**config.mk**
```make
export PLATFORM = ihp-sg13g2
export DESIGN_NAME = tick_to_level
export DESIGN_NICKNAME = d
export VERILOG_FILES = /design/src/rtl/tick_to_level.sv
export SDC_FILE = /design/constraint.sdc
export NUM_CORES = 1
export LEC_CHECK = 0
export BUFFER_PORTS_ARGS = -buffer_cell sg13g2_buf_2
export CORE_MARGIN = 24
export CORE_UTILIZATION = 35
export DETAILED_ROUTE_END_ITERATION = 8
export PLACE_DENSITY = 0.56
export SLEW_MARGIN = 20
export SYNTH_ARGS = -nofsm -noshare
export SYNTH_HDL_FRONTEND = slang
export SYNTH_SLANG_ARGS = --single-unit
```
**constraint.sdc**
```tcl
create_clock -name clk -period 1.6 [get_ports clk]
set_input_delay 0 -clock clk [delete_from_list [all_inputs] [get_ports clk]]
set_output_delay 0 -clock clk [all_outputs]
set_load 0.02 [all_outputs]
```
**src/rtl/tick_to_level.sv**
```systemverilog
// Turns single-cycle ticks into a held level: either a fixed-length one-shot
// pulse followed by a forced low gap, or a toggle of the level per tick.
module tick_to_level #(
  parameter int unsigned HIGH_CYCLES = 4,
  parameter int unsigned GAP_CYCLES  = 2,
  parameter bit          RETRIGGER   = 1'b0
) (
  input  logic       clk,
  input  logic       reset,
  input  logic       tick,
  input  logic       mode,
  output logic       level,
  output logic       busy,
  output logic       dropped,
  output logic [1:0] dbg_state
);

  typedef enum logic [1:0] {
    ST_IDLE = 2'd0,
    ST_HIGH = 2'd1,
    ST_GAP  = 2'd2
  } state_t;

  localparam logic [15:0] HIGH_LOAD = 16'(HIGH_CYCLES - 1);
  // Only used when GAP_CYCLES > 0, so the wrap at zero is harmless.
  localparam logic [15:0] GAP_LOAD  = 16'(GAP_CYCLES - 1);

  state_t      state_q, state_d;
  logic [15:0] cnt_q, cnt_d;
  logic        level_q, level_d;
  logic        busy_q, busy_d;
  logic        dropped_q, dropped_d;

  always_ff @(posedge clk) begin
    if (reset) begin
      state_q   <= ST_IDLE;
      cnt_q     <= 16'd0;
      level_q   <= 1'b0;
      busy_q    <= 1'b0;
      dropped_q <= 1'b0;
    end else begin
      state_q   <= state_d;
      cnt_q     <= cnt_d;
      level_q   <= level_d;
      busy_q    <= busy_d;
      dropped_q <= dropped_d;
    end
  end

  // Mode is only consulted in IDLE; HIGH and GAP run to completion regardless.
  always_comb begin
    state_d = state_q;
    cnt_d   = cnt_q;
    case (state_q)
      ST_IDLE: begin
        if (tick && !mode) begin
          state_d = ST_HIGH;
          cnt_d   = HIGH_LOAD;
        end
      end
      ST_HIGH: begin
        if (tick && RETRIGGER) begin
          cnt_d = HIGH_LOAD;
        end else if (cnt_q == 16'd0) begin
          if (GAP_CYCLES > 0) begin
            state_d = ST_GAP;
            cnt_d   = GAP_LOAD;
          end else begin
            state_d = ST_IDLE;
          end
        end else begin
          cnt_d = cnt_q - 16'd1;
        end
      end
      ST_GAP: begin
        if (cnt_q == 16'd0) begin
          state_d = ST_IDLE;
        end else begin
          cnt_d = cnt_q - 16'd1;
        end
      end
      default: begin
        state_d = ST_IDLE;
        cnt_d   = 16'd0;
      end
    endcase
  end

  always_comb begin
    level_d   = level_q;
    dropped_d = 1'b0;
    case (state_q)
      ST_IDLE: begin
        // Leaving toggle mode with level high clears it unless a pulse starts.
        if (mode) level_d = level_q ^ tick;
        else      level_d = tick;
      end
      ST_HIGH: begin
        level_d   = (state_d == ST_HIGH);
        dropped_d = tick && !RETRIGGER;
      end
      ST_GAP: begin
        level_d   = 1'b0;
        dropped_d = tick;
      end
      default: begin
        level_d = 1'b0;
      end
    endcase
    busy_d = (state_d != ST_IDLE);
  end

  assign level     = level_q;
  assign busy      = busy_q;
  assign dropped   = dropped_q;
  assign dbg_state = state_q;

endmodule

```
**ihp-sg13g2_excerpts/config.mk**
```make
# Some lines of ihp-sg13g2/config.mk
# A value set with ?= is a default, which the design's own settings replace.
export DONT_USE_CELLS += \
sg13g2_lgcp_1 \
sg13g2_sighold \
sg13g2_slgcp_1 \
sg13g2_dfrbp_2
export IO_PLACER_V ?= Metal2
export IO_PLACER_H ?= Metal3
export MIN_ROUTING_LAYER    ?= Metal2
export MAX_ROUTING_LAYER    ?= Metal5
```
**ihp-sg13g2_excerpts/tech.lef**
```lef
# Some lines of ihp-sg13g2/lef/sg13g2_tech.lef
LAYER Metal1
  TYPE ROUTING ;
  DIRECTION HORIZONTAL ;
  PITCH 0.42 ;
  WIDTH 0.16 ;
END Metal1
LAYER Metal2
  TYPE ROUTING ;
  DIRECTION VERTICAL ;
  PITCH 0.48 ;
  WIDTH 0.20 ;
END Metal2
LAYER Metal3
  TYPE ROUTING ;
  DIRECTION HORIZONTAL ;
  PITCH 0.42 ;
  WIDTH 0.20 ;
END Metal3
LAYER Metal4
  TYPE ROUTING ;
  DIRECTION VERTICAL ;
  PITCH 0.48 ;
  WIDTH 0.20 ;
END Metal4
LAYER Metal5
  TYPE ROUTING ;
  DIRECTION HORIZONTAL ;
  PITCH 0.42 ;
  WIDTH 0.20 ;
END Metal5
# Some lines of ihp-sg13g2/lef/sg13g2_stdcell.lef
SITE CoreSite
  CLASS CORE ;
  SIZE 0.48 BY 3.78 ;
END CoreSite
```
**ihp-sg13g2_excerpts/setRC.tcl**
```tcl
# Some lines of ihp-sg13g2/setRC.tcl
# Resistance in kohm and capacitance in pF, per um of wire. Final timing uses extracted values instead.
set_layer_rc -layer Metal2 -resistance 2.53519E-03 -capacitance 1.69121E-04
set_layer_rc -layer Metal3 -resistance 1.54329E-03 -capacitance 1.82832E-04
set_layer_rc -layer Metal4 -resistance 6.31424E-04 -capacitance 1.66454E-04
set_layer_rc -layer Metal5 -resistance 6.84051E-04 -capacitance 8.57431E-05
set_wire_rc -signal -resistance 2.07259E-03 -capacitance 1.73072E-04
set_wire_rc -clock -resistance 2.48603E-03 -capacitance 1.44812E-04
```
**ihp-sg13g2_excerpts/cells.lib**
```liberty
/* Parts of the Liberty data used for synthesis and timing (excerpt, values as in the source). It
   holds, for a selection of cell families, the type with the most instances after synthesis of run
   1. It also covers part of the worst setup path after layout of run 1. Delay tables are given for
   some arcs of that path. Where several tables fit an arc's edges, the slowest sets its delay;
   tables that set no delay on this path are left out. The other tables are samples, cut to their
   first index points. Everything else is left out. */
/* ihp-sg13g2/lib/sg13g2_stdcell_typ_1p20V_25C.lib */
library (sg13g2_stdcell_typ_1p20V_25C) {
  delay_model : table_lookup;
  capacitive_load_unit (1,pf);
  leakage_power_unit : "1pW";
  time_unit : "1ns";
  voltage_unit : "1V";
  nom_temperature : 25;
  nom_voltage : 1.2;
  operating_conditions (sg13g2_stdcell_typ_1p20V_25C) {
    process : 1;
    temperature : 25;
    voltage : 1.2;
  }
  power_lut_template (POWER_7x7ds1) {
    variable_1 : input_transition_time;
    variable_2 : total_output_net_capacitance;
  }
  lu_table_template (TIMING_DELAY_7x7ds1) {
    variable_1 : input_net_transition;
    variable_2 : total_output_net_capacitance;
  }
  power_lut_template (passive_POWER_7x1ds1) {
    variable_1 : input_transition_time;
  }
  cell (sg13g2_a22oi_1) {
    area : 10.8486;
    pin (Y) {
      direction : "output";
      function : "!((A1*A2)+(B1*B2))";
      timing () {
        related_pin : "A2";
        timing_sense : negative_unate;
        timing_type : combinational;
        when : "(A1 * B1)";
        cell_fall (TIMING_DELAY_7x7ds1) {
          index_1 ("0.0186, 0.0966, 0.174, 0.3294, 0.6408, 1.263, 2.5074");
          index_2 ("0.001, 0.0234, 0.039, 0.0648, 0.108, 0.18, 0.3");
          values ( \
            "0.0483823, 0.143352, 0.207556, 0.313234, 0.489833, 0.783476, 1.27286", \
            "0.0785711, 0.180684, 0.24529, 0.35105, 0.527692, 0.821877, 1.31111", \
            "0.0991092, 0.213344, 0.280313, 0.387183, 0.563914, 0.857796, 1.34772", \
            "0.128457, 0.267354, 0.341973, 0.455268, 0.635353, 0.929886, 1.41931", \
            "0.169431, 0.35269, 0.443231, 0.572798, 0.768603, 1.07312, 1.56514", \
            "0.22376, 0.479604, 0.596449, 0.759849, 0.99071, 1.33081, 1.84813", \
            "0.296955, 0.653392, 0.818748, 1.03711, 1.3335, 1.7479, 2.33821" \
          );
        }
      }
    }
    pin (A1) {
      direction : "input";
      capacitance : 0.00310361;
      rise_capacitance : 0.00308057;
      fall_capacitance : 0.00312665;
    }
    pin (A2) {
      direction : "input";
      capacitance : 0.00309569;
      rise_capacitance : 0.00314706;
      fall_capacitance : 0.00304433;
    }
    pin (B1) {
      direction : "input";
      capacitance : 0.00303787;
      rise_capacitance : 0.00317505;
      fall_capacitance : 0.0029007;
    }
    pin (B2) {
      direction : "input";
      capacitance : 0.00301539;
      rise_capacitance : 0.00307879;
      fall_capacitance : 0.002952;
    }
  }
  cell (sg13g2_dfrbpq_1) {
    area : 48.9888;
    cell_leakage_power : 510.516;
    pin (Q) {
      direction : "output";
      function : "IQ";
      timing () {
        related_pin : "CLK";
        timing_sense : non_unate;
        timing_type : rising_edge;
        cell_fall (TIMING_DELAY_7x7ds1) {
          index_1 ("0.0186, 0.0966, 0.174, 0.3294, 0.6408, 1.263, 2.5074");
          index_2 ("0.001, 0.0234, 0.039, 0.0648, 0.108, 0.18, 0.3");
          values ( \
            "0.154285, 0.209118, 0.243731, 0.300859, 0.396453, 0.555453, 0.820278", \
            "0.191894, 0.246853, 0.281603, 0.338701, 0.434144, 0.593605, 0.857955", \
            "0.217177, 0.272107, 0.306819, 0.363899, 0.459339, 0.618299, 0.883161", \
            "0.253708, 0.308658, 0.343414, 0.400468, 0.495945, 0.654813, 0.919667", \
            "0.304544, 0.359502, 0.394272, 0.451322, 0.546755, 0.705678, 0.97054", \
            "0.373717, 0.428682, 0.463415, 0.520528, 0.615938, 0.774976, 1.03977", \
            "0.460282, 0.51517, 0.549932, 0.607023, 0.702482, 0.861511, 1.12629" \
          );
        }
      }
    }
    pin (CLK) {
      direction : "input";
      capacitance : 0.00276968;
      rise_capacitance : 0.00296935;
      fall_capacitance : 0.00253673;
      internal_power () {
        rise_power (passive_POWER_7x1ds1) {
          index_1 ("0.0186, 0.0966, 0.174");
          values ( \
            "0.0110468, 0.0106605, 0.0106869" \
          );
        }
      }
    }
    pin (D) {
      direction : "input";
      capacitance : 0.00141962;
      rise_capacitance : 0.00140953;
      fall_capacitance : 0.00142972;
    }
    pin (RESET_B) {
      direction : "input";
      capacitance : 0.00508666;
      rise_capacitance : 0.00509659;
      fall_capacitance : 0.00507838;
    }
    ff (IQ,IQN) {
      clear : "RESET_B'";
      clocked_on : "CLK";
      next_state : "D";
    }
  }
  cell (sg13g2_inv_1) {
    area : 5.4432;
    cell_leakage_power : 63.0032;
    pin (Y) {
      direction : "output";
      function : "!(A)";
    }
    pin (A) {
      direction : "input";
      capacitance : 0.00286745;
      rise_capacitance : 0.0029192;
      fall_capacitance : 0.00281571;
    }
  }
  cell (sg13g2_nand2_1) {
    area : 7.2576;
    cell_leakage_power : 81.2456;
    pin (Y) {
      direction : "output";
      function : "!(A*B)";
    }
    pin (A) {
      direction : "input";
      capacitance : 0.00288593;
      rise_capacitance : 0.00292764;
      fall_capacitance : 0.00284422;
    }
    pin (B) {
      direction : "input";
      capacitance : 0.00297812;
      rise_capacitance : 0.00309603;
      fall_capacitance : 0.0028602;
    }
  }
  cell (sg13g2_nand4_1) {
    area : 10.8864;
    pin (Y) {
      direction : "output";
      function : "!(A*B*C*D)";
      timing () {
        related_pin : "D";
        timing_sense : negative_unate;
        timing_type : combinational;
        cell_fall (TIMING_DELAY_7x7ds1) {
          index_1 ("0.0186, 0.0966, 0.174, 0.3294, 0.6408, 1.263, 2.5074");
          index_2 ("0.001, 0.0234, 0.039, 0.0648, 0.108, 0.18, 0.3");
          values ( \
            "0.0829563, 0.26089, 0.383439, 0.585524, 0.924268, 1.4886, 2.429", \
            "0.108794, 0.289985, 0.412895, 0.615797, 0.954387, 1.51909, 2.45905", \
            "0.1265, 0.313436, 0.436884, 0.639755, 0.978807, 1.54337, 2.48389", \
            "0.15249, 0.354015, 0.480567, 0.684932, 1.02435, 1.58912, 2.53059", \
            "0.187634, 0.422377, 0.557601, 0.77073, 1.11463, 1.68012, 2.62139", \
            "0.228723, 0.531543, 0.685669, 0.918641, 1.28188, 1.86062, 2.80524", \
            "0.284925, 0.693449, 0.885356, 1.15815, 1.56272, 2.18255, 3.1595" \
          );
        }
      }
    }
    pin (A) {
      direction : "input";
      capacitance : 0.00287103;
      rise_capacitance : 0.00290247;
      fall_capacitance : 0.00283958;
    }
    pin (B) {
      direction : "input";
      capacitance : 0.00301034;
      rise_capacitance : 0.00310698;
      fall_capacitance : 0.00291369;
    }
    pin (C) {
      direction : "input";
      capacitance : 0.00302907;
      rise_capacitance : 0.00313842;
      fall_capacitance : 0.00291972;
    }
    pin (D) {
      direction : "input";
      capacitance : 0.00299934;
      rise_capacitance : 0.00312127;
      fall_capacitance : 0.00287742;
    }
  }
  cell (sg13g2_nor2_1) {
    area : 7.2576;
    cell_leakage_power : 82.9235;
    pin (Y) {
      direction : "output";
      function : "!(A+B)";
    }
    pin (A) {
      direction : "input";
      capacitance : 0.00304068;
      rise_capacitance : 0.00301218;
      fall_capacitance : 0.00306918;
    }
    pin (B) {
      direction : "input";
      capacitance : 0.00291906;
      rise_capacitance : 0.00299277;
      fall_capacitance : 0.00284534;
    }
  }
  cell (sg13g2_o21ai_1) {
    area : 9.072;
    cell_leakage_power : 126.64;
    pin (Y) {
      direction : "output";
      function : "!((A1+A2)*B1)";
      internal_power () {
        related_pin : "B1";
        rise_power (POWER_7x7ds1) {
          index_1 ("0.0186, 0.0966, 0.174");
          index_2 ("0.001, 0.0234, 0.039");
          values ( \
            "0.00172614, 0.00224959, 0.00224182", \
            "0.00156982, 0.00200902, 0.00204874", \
            "0.00172095, 0.00186158, 0.00200056" \
          );
        }
      }
    }
    pin (A1) {
      direction : "input";
      capacitance : 0.00337155;
      rise_capacitance : 0.00346418;
      fall_capacitance : 0.00327892;
    }
    pin (A2) {
      direction : "input";
      capacitance : 0.0033406;
      rise_capacitance : 0.00352754;
      fall_capacitance : 0.00315366;
    }
    pin (B1) {
      direction : "input";
      capacitance : 0.00320963;
      rise_capacitance : 0.00329962;
      fall_capacitance : 0.00311964;
    }
  }
}
```
Cells and area after synthesis of run 1, for the excerpt's cell types
{"lib_cell": "dfrbpq_1", "count": 21, "total_area_um2": 1028.8}
{"lib_cell": "o21ai_1", "count": 21, "total_area_um2": 190.5}
{"lib_cell": "nor2_1", "count": 18, "total_area_um2": 130.6}
{"lib_cell": "nand2_1", "count": 10, "total_area_um2": 72.6}
{"lib_cell": "inv_1", "count": 9, "total_area_um2": 49.0}
{"lib_cell": "nand4_1", "count": 4, "total_area_um2": 43.5}
{"lib_cell": "a22oi_1", "count": 3, "total_area_um2": 32.5}
{"lib_cell": "other types (21)", "count": 68, "total_area_um2": 747.5}
{"lib_cell": "total", "count": 154, "total_area_um2": 2295.1}

Worst setup path after layout of run 1, arc by arc
Extracted parasitics: loads include the wires, and delays are computed at the effective capacitance, not at the whole load.
{"block": "layout_launch", "path_kind": "register -> register", "launch_clock_arrival_ns": 0.1904}
{"lib_cell": "dfrbpq_1", "arc": "CLK -> Q", "edge_in_out": "rise -> fall", "wire_delay_in_ns": 0.0000, "in_slew_ns": 0.0469, "load_cap_pF": 0.0247, "arc_delay_ns": 0.2255, "t_out_ns": 0.4158}
{"lib_cell": "nor4_2", "arc": "A -> Y", "edge_in_out": "fall -> rise", "wire_delay_in_ns": 0.0004, "in_slew_ns": 0.0815, "load_cap_pF": 0.0154, "arc_delay_ns": 0.2180, "t_out_ns": 0.6342}
{"lib_cell": "nand4_1", "arc": "D -> Y", "edge_in_out": "rise -> fall", "wire_delay_in_ns": 0.0001, "in_slew_ns": 0.1840, "load_cap_pF": 0.0068, "arc_delay_ns": 0.1764, "t_out_ns": 0.8107}
{"lib_cell": "o21ai_1", "arc": "A1 -> Y", "edge_in_out": "fall -> rise", "wire_delay_in_ns": 0.0000, "in_slew_ns": 0.1280, "load_cap_pF": 0.0058, "arc_delay_ns": 0.1381, "t_out_ns": 0.9488}
{"lib_cell": "buf_1", "arc": "A -> X", "edge_in_out": "rise -> rise", "wire_delay_in_ns": 0.0000, "in_slew_ns": 0.0989, "load_cap_pF": 0.0319, "arc_delay_ns": 0.1732, "t_out_ns": 1.1221}
{"lib_cell": "a22oi_1", "arc": "A2 -> Y", "edge_in_out": "rise -> fall", "wire_delay_in_ns": 0.0006, "in_slew_ns": 0.1357, "load_cap_pF": 0.0049, "arc_delay_ns": 0.1078, "t_out_ns": 1.2305}
{"lib_cell": "o21ai_1", "arc": "A2 -> Y", "edge_in_out": "fall -> rise", "wire_delay_in_ns": 0.0000, "in_slew_ns": 0.0723, "load_cap_pF": 0.0033, "arc_delay_ns": 0.0953, "t_out_ns": 1.3258}
{"block": "layout_capture", "arrival_time_ns": 1.3259, "t_required_ns": 1.6648, "slack_ns": 0.3389}

==> impl_metrics.yaml, run 1 <==
run_status:
  status: "finished clean"
global_routing:
  grt_max_degree: 9
  grt_pass1_wl_mm: 6.92
  grtUsageTotal_pct: 3.76
  antenna_found_initial: 0
  grt_pass1_vias: 1184
  overflow: 0
timing:
  hold_viol_final: 0
  max-slew-margin-rel_pct: 87.0
  worst_slew_pin_slew_ns: 0.325
  finalSetupViolCount: 0
  period_needed_ns: 1.26
  fin_hold_ws_ns: 0.0950
  rsz0062_at_grt: "false"
  fmax_mhz: 793
  setup_tns_ns: 0
  drv_fanout: 0
  slew_viol_final: 0
  fin_skew_ns: 0.00711
  timing.final.crit_share_pct: 78.8
power_and_ir_drop:
  power_density_nw_per_um2: 502
  ir_drop_mv: 5.93
  leakage_nw: 228
  p_seq_share_pct: 58.7
  p_comb_share_pct: 22.5
  p_switching_w: 0.000327
  swShare_pct: 24.9
  clockPowerShare_pct: 18.9
  internal-power_w: 0.000986
  totalPowerFinal_w: 0.00131
critical_path:
  startpoint_type: "register"
  cpPeakStageDelay_ns: 0.23
  slowest_stage: "dfrbpq_1"
  critPathCaptureType: "register"
  cpMostUsedCell: "o21ai_1"
  cp_max_fo: 6
  worstPathCellList: "nor4_2, nand4_1, o21ai_1, buf_1, a22oi_1, o21ai_1"
  critical_path_class: "register to register"
  critical_path_arrival_ns: 1.33
  required_ns: 1.66
clock_tree:
  cts_setup_buffers: 0
  cts-root-buf: "buf_4"
  clock_latency_ns: 0.19
  cts_tree: "built"
  cts_buffers: 5
  cts.sinks: 21
  h-tree-depth: 2
  clockBufferDepth: 2
  clk_pin_slew_ns: 0.05
synthesis:
  ys_types: 28
  synth_top_area_share_pct: 44.8
  synthTopCellsByArea: "dfrbpq_1, o21ai_1, nor2_1"
  syn_area_sq_um: 2300
  yosysTopAreaCell: "dfrbpq_1"
  ys_seq_elements: 21
  syn-instance-count: 154
  synth-warning-count: 1
  syn_area_per_cell_sq_um: 14.9
  ys_seq_area_share_pct: 44.8
detailed_routing:
  antenna_left: 0
  first_pass_iters: 4
  wl_metal4_microns: 68
  dr.first_iter.drc_count: 39
  wirelength_mm: 4.10
  drt-metal2-wl_mm: 2.25
  wire_per_inst_microns: 21.0
  wl_metal3_mm: 1.78
  num_vias: 1127
  drc: 0
  routed_via_density: 5.78
die:
  start_util_pct: 37.6
  io_pins: 9
  fp.coreArea_sq_um: 6100
  row_count: 20
  die_y_microns: 129
  die_area_sq_um: 16600
  die_x_microns: 129
  tapCellCount: 0
run:
  cap_violations: 0
cells_and_area:
  area_growth_pct: 14.1
  final_cell_mix: "o21ai_1, dfrbpq_1, tiehi"
  nets: 198
  antenna_cells: 0
  drive_gt1_share_pct: 9.74
  instances_no_fill: 195
  final_core_util_pct: 42.9
placement:
  place_inst: 185
  routabilityCongestion: 0.454
  portBuffers: 8
  dp_hpwl_mm: 3.10
hold_path:
  hold_path.class: "input pin to register"
==> state kept, by name (all words and copies together), names as in the netlist <==
signal,count
cnt_q,16
dbg_state,2
busy,1
dropped,1
level,1
==> power groups by stage <==
stage | logic, W | registers (W) | clock network (W)
floorplan | 0.000231 | 0.000778 | 0
finish | 0.000295 | 0.000770 | 0.000248
global placement | 0.000286 | 0.000779 | 0
detailed placement | 0.000287 | 0.000780 | 0
global route | 0.000333 | 0.000773 | 0.000278
CTS | 0.000294 | 0.000770 | 0.000252
==> worst max-delay path: cells and delay by family (launching register included) <==
kind            cells  cell delay, ns
simple gates        2            0.40
compound gates      3            0.35
flops               1            0.23
buf+inv             1            0.17
==> cells by family (layout without fill, tap and decap cells) <==
logic type | Yosys count | in the layout | share of synthesized area (%)
flip-flops | 21 | 21 | 44.8
other | 1 | 21 | 0.316
AO/OA/AOI/OAI | 34 | 34 | 14.5
AND/OR/NAND/NOR | 78 | 78 | 31.9
XOR/XNOR | 2 | 2 | 1.26
buffers and inverters | 17 | 38 | 6.32
multiplexers | 1 | 1 | 0.791
==> final cells by class <==
class                      instances  area [sq um]
inverter                           9          49.0
fill                             377          3480
timing repair buffer              21           185
clock buffer                       5          72.6
multi-input combinational        115          1110
clock inverter                     3          16.3
tie                               21           152
sequential                        21          1030
==> worst paths after layout <==
path | startpoint | slack (ns) | endpoint | cells after the start
setup / recovery | cnt_q[8] | 0.34 | cnt_q[11] | 6
hold / removal | mode | 0.1 | dbg_state[0] | 4
setup reg to reg | cnt_q[8] | 0.34 | cnt_q[11] | 6
hold reg to reg | cnt_q[6] | 0.32 | cnt_q[6] | 2
==> synthesized netlist by cell type, drive strengths merged <==
library cell / n
nand2: 10
o21ai: 21
nand2b: 4
nor2b: 8
or3: 1
nor2: 18
a21oi: 6
nor3: 3
tiehi: 1
xnor2: 2
or2: 6
a21o: 1
nand4: 4
a22oi: 3
nand3b: 2
nand3: 7
dfrbpq: 21
and2: 5
nor4: 10
inv: 9
buf: 8
a221oi: 3
mux2: 1
==> per-stage QoR <==
step,area (sq um),setup WS (ns)
after global routing,2620,0.197
after CTS,2620,0.341
after global placement,2500,0.414
after floorplan,2440,0.432
after detailed placement,2500,0.357
final,2620,0.339
==> routing by layer <==
layer | global-route usage, % | share of wire (%) | vias to the layer above
Metal1 | - | - | 612
Metal2 | 9.61 | 55 | 499
Metal3 | 5.86 | 43 | 16
Metal4 | 0 | 1.7 | 0
Metal5 | 0 | 0 | -
==> what timing repair did <==
item | in CTS | in global routing
gates resized for setup | 0 | 0
endpoints found under the hold margin | 3 | 0
hold buffers | 2 | 0
(Power assumes the default switching activity.)
==> inputs of run 2 (changes only) <==
PLACE_DENSITY = 0.58   (was 0.56)
clock period = 1.06 ns   (was 1.6 ns; I/O delays follow)
==> run 2 against run 1 <==
  * The run now ends with negative setup slack unresolved
  * Sequential share of layout area is 3.6 points lower
  * Global-route usage fell by 0.056 points
  * Wire length is 2.5% higher
  * Register-to-register slack worse by 0.37 ns
  * Combinational power rose by 92%
  * Via count up 11%
==> impl_metrics.yaml, run 2 (synthesis results as in run 1) <==
die:
  io_pins: 9
  die_y_microns: 129
  die_x_microns: 129
  die_area_sq_um: 16600
  start_util_pct: 37.6
  tapCellCount: 0
  row_count: 20
  fp.coreArea_sq_um: 6100
power_and_ir_drop:
  clockPowerShare_pct: 17.3
  totalPowerFinal_w: 0.00208
  swShare_pct: 25.1
  leakage_nw: 209
  p_comb_share_pct: 27.3
  p_switching_w: 0.000521
  internal-power_w: 0.00156
  power_density_nw_per_um2: 717
  p_seq_share_pct: 55.4
  ir_drop_mv: 4.31
cells_and_area:
  area_growth_pct: 26.2
  layout_commonest_cell: "buf_1"
  antenna_cells: 0
  regMostFlops: "cnt_q"
  stdcell_area_sq_um: 2900
  instances_no_fill: 226
  final_core_util_pct: 47.5
  drive_gt1_share_pct: 17.7
  largest_reg_flops: 16
  nets: 229
  final_cell_mix: "buf_1, o21ai_1, tiehi"
detailed_routing:
  wire_per_inst_microns: 18.6
  routed_via_density: 5.55
  first_pass_iters: 4
  dr.first_iter.drc_count: 67
  antenna_left: 0
  wirelength_mm: 4.20
  drc: 0
  num_vias: 1254
critical_path:
  r2r-end: "cnt_q[11]"
  startpoint_type: "register"
  endpoint: "cnt_q[11]"
  critical_path_class: "register to register"
  startpoint: "cnt_q[5]"
  required_ns: 1.11
  critical_path_arrival_ns: 1.14
  reg2reg_slack_ns: -0.03
  r2r_start: "cnt_q[5]"
  reg2reg_depth: 6
  critPathCaptureType: "register"
  cp_max_fo: 4
timing:
  worst_slew_pin_slew_ns: 0.206
  fmax_mhz: 915
  rsz0062_at_grt: "true"
  period_needed_ns: 1.09
  finalSetupViolCount: 13
  fin_skew_ns: 0.00549
  max-slew-margin-rel_pct: 91.8
  timing.final.crit_share_pct: 103
  fin_ws_ns: -0.0333
  hold_viol_final: 0
  slew_viol_final: 0
  drv_fanout: 0
global_routing:
  grt_pass1_wl_mm: 6.90
  grtUsageTotal_pct: 3.70
  overflow: 0
  grt_pass1_vias: 1235
  antenna_found_initial: 0
  grt_max_degree: 9
placement:
  routabilityCongestion: 0.454
  place_area_sq_um: 2700
  portBuffers: 8
  place_inst: 211
  dp_hpwl_mm: 3.35
run_status:
  status: "finished with violations"
  violations: "negative setup slack"
clock_tree:
  clock_latency_ns: 0.19
  clk_pin_slew_ns: 0.04
  cts_tree: "built"
  h-tree-depth: 2
  cts.sinks: 21
  clockBufferDepth: 2
  cts-root-buf: "buf_4"
  cts_buffers: 5
run:
  cap_violations: 0
hold_path:
  hold_path.class: "input pin to register"
[run 2: changes by cell type in the layout (fill, tap and decap cells not counted), sizes merged]
cell and delta:
buf +32, dlygate4sd3 -1
[run 2: worst min path at each step]
stage                     depth (start not counted)  slack (ns)  startpoint  endpoint
after floorplan                                   1        0.09        tick   dropped
after global placement                            2        0.17        tick   dropped
after detailed placement                          2        0.17        tick   dropped
after CTS                                         4        0.07       reset  cnt_q[5]
after global routing                              4        0.07       reset  cnt_q[2]
final                                             4        0.07       reset  cnt_q[5]
[run 2: repair_timing]
action                                  CTS  global route
resized for setup                         6            10
setup buffers                             3             5
pin swaps                                 4            10
endpoints found under the setup margin    7            20
gates cloned                              0             0
hold buffers                              1             0
endpoints found under the hold margin     1             0
[run 2: worst max-delay path, stage by stage, from the launching register on]
cell	delay (ns)
dfrbpq_2	0.19
nor3_2	0.14
nand4_1	0.17
o21ai_1	0.15
buf_2	0.13
a22oi_1	0.07
o21ai_1	0.11
[run 2: layer usage]
| metal | track usage, % | vias to the layer above | wire [microns] |
|---|---|---|---|
| Metal1 | - | 679 | - |
| Metal4 | 0 | 0 | 128 |
| Metal3 | 5.86 | 36 | 1740 |
| Metal5 | 0 | - | 0 |
| Metal2 | 9.36 | 539 | 2340 |
[run 2: stage by stage]
step / TNS [ns] / hold slack, ns / setup WS [ns]
2_1_floorplan: -0.237 / 0.0865 / -0.0524
3_3_place_gp: -0.0450 / 0.170 / -0.0450
3_5_place_dp: -0.0648 / 0.173 / -0.0504
4_1_cts: -0.0649 / 0.0697 / -0.0203
5_1_grt: -2.09 / 0.0744 / -0.155
6_report: -0.230 / 0.0732 / -0.0333
[run 2: cell type report]
| cell class | count | area [sq um] |
|---|---|---|
| repair buffers | 52 | 417 |
| inverters | 9 | 49.0 |
| tie cells | 21 | 152 |
| flip-flops and latches | 21 | 1030 |
| multi-input cells | 115 | 1160 |
| clock inverters | 3 | 16.3 |
| fillers | 389 | 3200 |
| clock buffers | 5 | 72.6 |
[run 2: power by group through the flow]
stage / clock network (W) / logic [W] / registers, W
2_1_floorplan: 0 / 0.000351 / 0.00117
3_3_place_gp: 0 / 0.000494 / 0.00116
3_5_place_dp: 0 / 0.000504 / 0.00116
4_1_cts: 0.000377 / 0.000535 / 0.00115
5_1_grt: 0.000410 / 0.000625 / 0.00115
6_report: 0.000360 / 0.000567 / 0.00115
==> inputs of run 3 (changes only) <==
PLACE_DENSITY = unset   (was 0.58)
==> run 3 against run 2 <==
  * The flow still finishes with violations (negative setup slack)
  * Worst setup slack lost 0.025 ns
  * First-iteration DRC count grew 12%
  * Global-route usage grew 0.24 points
  * Design area grew 1.9%
  * Wire length grew 5.4%
  * Worst hold slack lost 0.068 ns
  * Critical path type unchanged
  * Largest power group unchanged
  * Highest routed layer unchanged
==> impl_metrics.yaml, run 3 (synthesis results as in run 1) <==
run_status:
  status: "finished with violations"
  violations: "negative setup slack"
hold_path:
  hold_path.class: "input pin to register"
  min_from: "reset"
  min_to: "cnt_q[8]"
  worstHoldPathCells: 2
cells_and_area:
  area_growth_pct: 28.6
  instances_no_fill: 229
  layout_commonest_cell: "buf_1"
  fillCellCount: 372
  antenna_cells: 0
  final_core_util_pct: 48.4
  largest_reg_flops: 16
  nets: 232
  final_cell_mix: "buf_1, o21ai_1, tiehi"
  regMostFlops: "cnt_q"
  drive_gt1_share_pct: 21.4
critical_path:
  required_ns: 1.13
  critPathCaptureType: "register"
  r2r-end: "cnt_q[9]"
  cp_max_fo: 3
  r2r_start: "cnt_q[0]"
  critical_path_class: "register to register"
  critical_path_arrival_ns: 1.19
  reg2reg_depth: 8
  startpoint_type: "register"
  reg2reg_slack_ns: -0.06
detailed_routing:
  drt-metal2-wl_mm: 2.52
  drc: 0
  dr.first_iter.drc_count: 75
  wl_metal3_mm: 1.69
  routed_via_density: 5.76
  first_pass_iters: 4
  wirelength_mm: 4.43
  antenna_left: 0
  wire_per_inst_microns: 19.4
  num_vias: 1319
  wl_metal4_microns: 224
run:
  cap_violations: 0
timing:
  drv_fanout: 0
  period_needed_ns: 1.12
  setup_tns_ns: -0.388
  worst_slew_pin_slew_ns: 0.208
  rsz0062_at_grt: "true"
  slew_viol_final: 0
  fmax_mhz: 895
  fin_hold_ws_ns: 0.00483
  fin_skew_ns: 0.00611
  timing.final.crit_share_pct: 105
  fin_ws_ns: -0.0578
  finalSetupViolCount: 13
  hold_viol_final: 0
  max-slew-margin-rel_pct: 91.7
placement:
  pre_cts_ws_ns: -0.0532
  dp_hpwl_mm: 3.36
  portBuffers: 8
  place_inst: 210
  routabilityCongestion: 0.444
clock_tree:
  cts.sinks: 21
  cts_buffers: 5
  clockBufferDepth: 2
  clock_latency_ns: 0.19
  clk_pin_slew_ns: 0.05
  h-tree-depth: 2
  cts-root-buf: "buf_4"
  cts_tree: "built"
die:
  die_area_sq_um: 16600
  die_y_microns: 129
  fp.coreArea_sq_um: 6100
  tapCellCount: 0
  row_count: 20
  start_util_pct: 37.6
  io_pins: 9
  die_x_microns: 129
global_routing:
  grtUsageTotal_pct: 3.95
  antenna_found_initial: 0
  grt_pass1_wl_mm: 7.24
  overflow: 0
  grt_max_degree: 9
  grt_pass1_vias: 1243
power_and_ir_drop:
  power_density_nw_per_um2: 716
  ir_drop_mv: 4.76
  leakage_nw: 210
-- run 3: worst max-delay path by stage --
stage          startpoint   endpoint  slack (ns)  cells after the start
2_1_floorplan    cnt_q[9]  cnt_q[11]       -0.05                      7
3_3_place_gp    cnt_q[11]  cnt_q[12]       -0.02                      6
3_5_place_dp    cnt_q[11]   cnt_q[8]       -0.05                      6
4_1_cts          cnt_q[9]   cnt_q[8]       -0.06                      6
5_1_grt         cnt_q[11]   cnt_q[8]       -0.14                      6
6_report         cnt_q[0]   cnt_q[9]       -0.06                      8
-- run 3: final cells by class --
cell class	instances	area, sq um	share of cell area (%)
repair buffers	55	459	15.6
clock inverters	3	16.3	0.553
tie cells	21	152	5.16
multi-input cells	115	1160	39.3
inverters	9	49.0	1.66
clock buffers	5	72.6	2.46
flip-flops and latches	21	1040	35.3
-- run 3: report_power, final --
| group | switching (W) | total [W] | internal (W) |
|---|---|---|---|
| Sequential | 0.0000207 | 0.00115 | 0.00113 |
| Clock | 0.000184 | 0.000367 | 0.000182 |
| Combinational | 0.000323 | 0.000594 | 0.000272 |
-- run 3: repair_timing --
item	4_1_cts	5_1_grt
endpoints found under the hold margin	1	0
cloned	0	0
pin swaps	11	13
hold buffers	1	0
resized for setup	4	19
setup buffers	6	6
setup endpoints to repair	16	20
-- run 3: through the flow --
| stage | power (W) | area [sq um] |
|---|---|---|
| global route | 0.00223 | 2950 |
| finish | 0.00211 | 2950 |
| global placement | 0.00165 | 2700 |
| floorplan | 0.00153 | 2450 |
| detailed placement | 0.00167 | 2700 |
| CTS | 0.00210 | 2880 |
-- run 3: worst max-delay path, stage by stage (launching register included) --
cell      delay [ns]
dfrbpq_2        0.19
nor3_2          0.14
buf_2           0.12
buf_1           0.07
buf_1           0.06
nand4_1         0.14
mux2_1          0.17
nand2_1         0.06
o21ai_1         0.04
-- run 3: routing by layer --
metal	GRT usage (%)	vias up	part of all wire (%)
Metal1	-	682	-
Metal2	10.7	584	57
Metal3	5.71	53	38
Metal4	0	0	5.1
Metal5	0	-	0
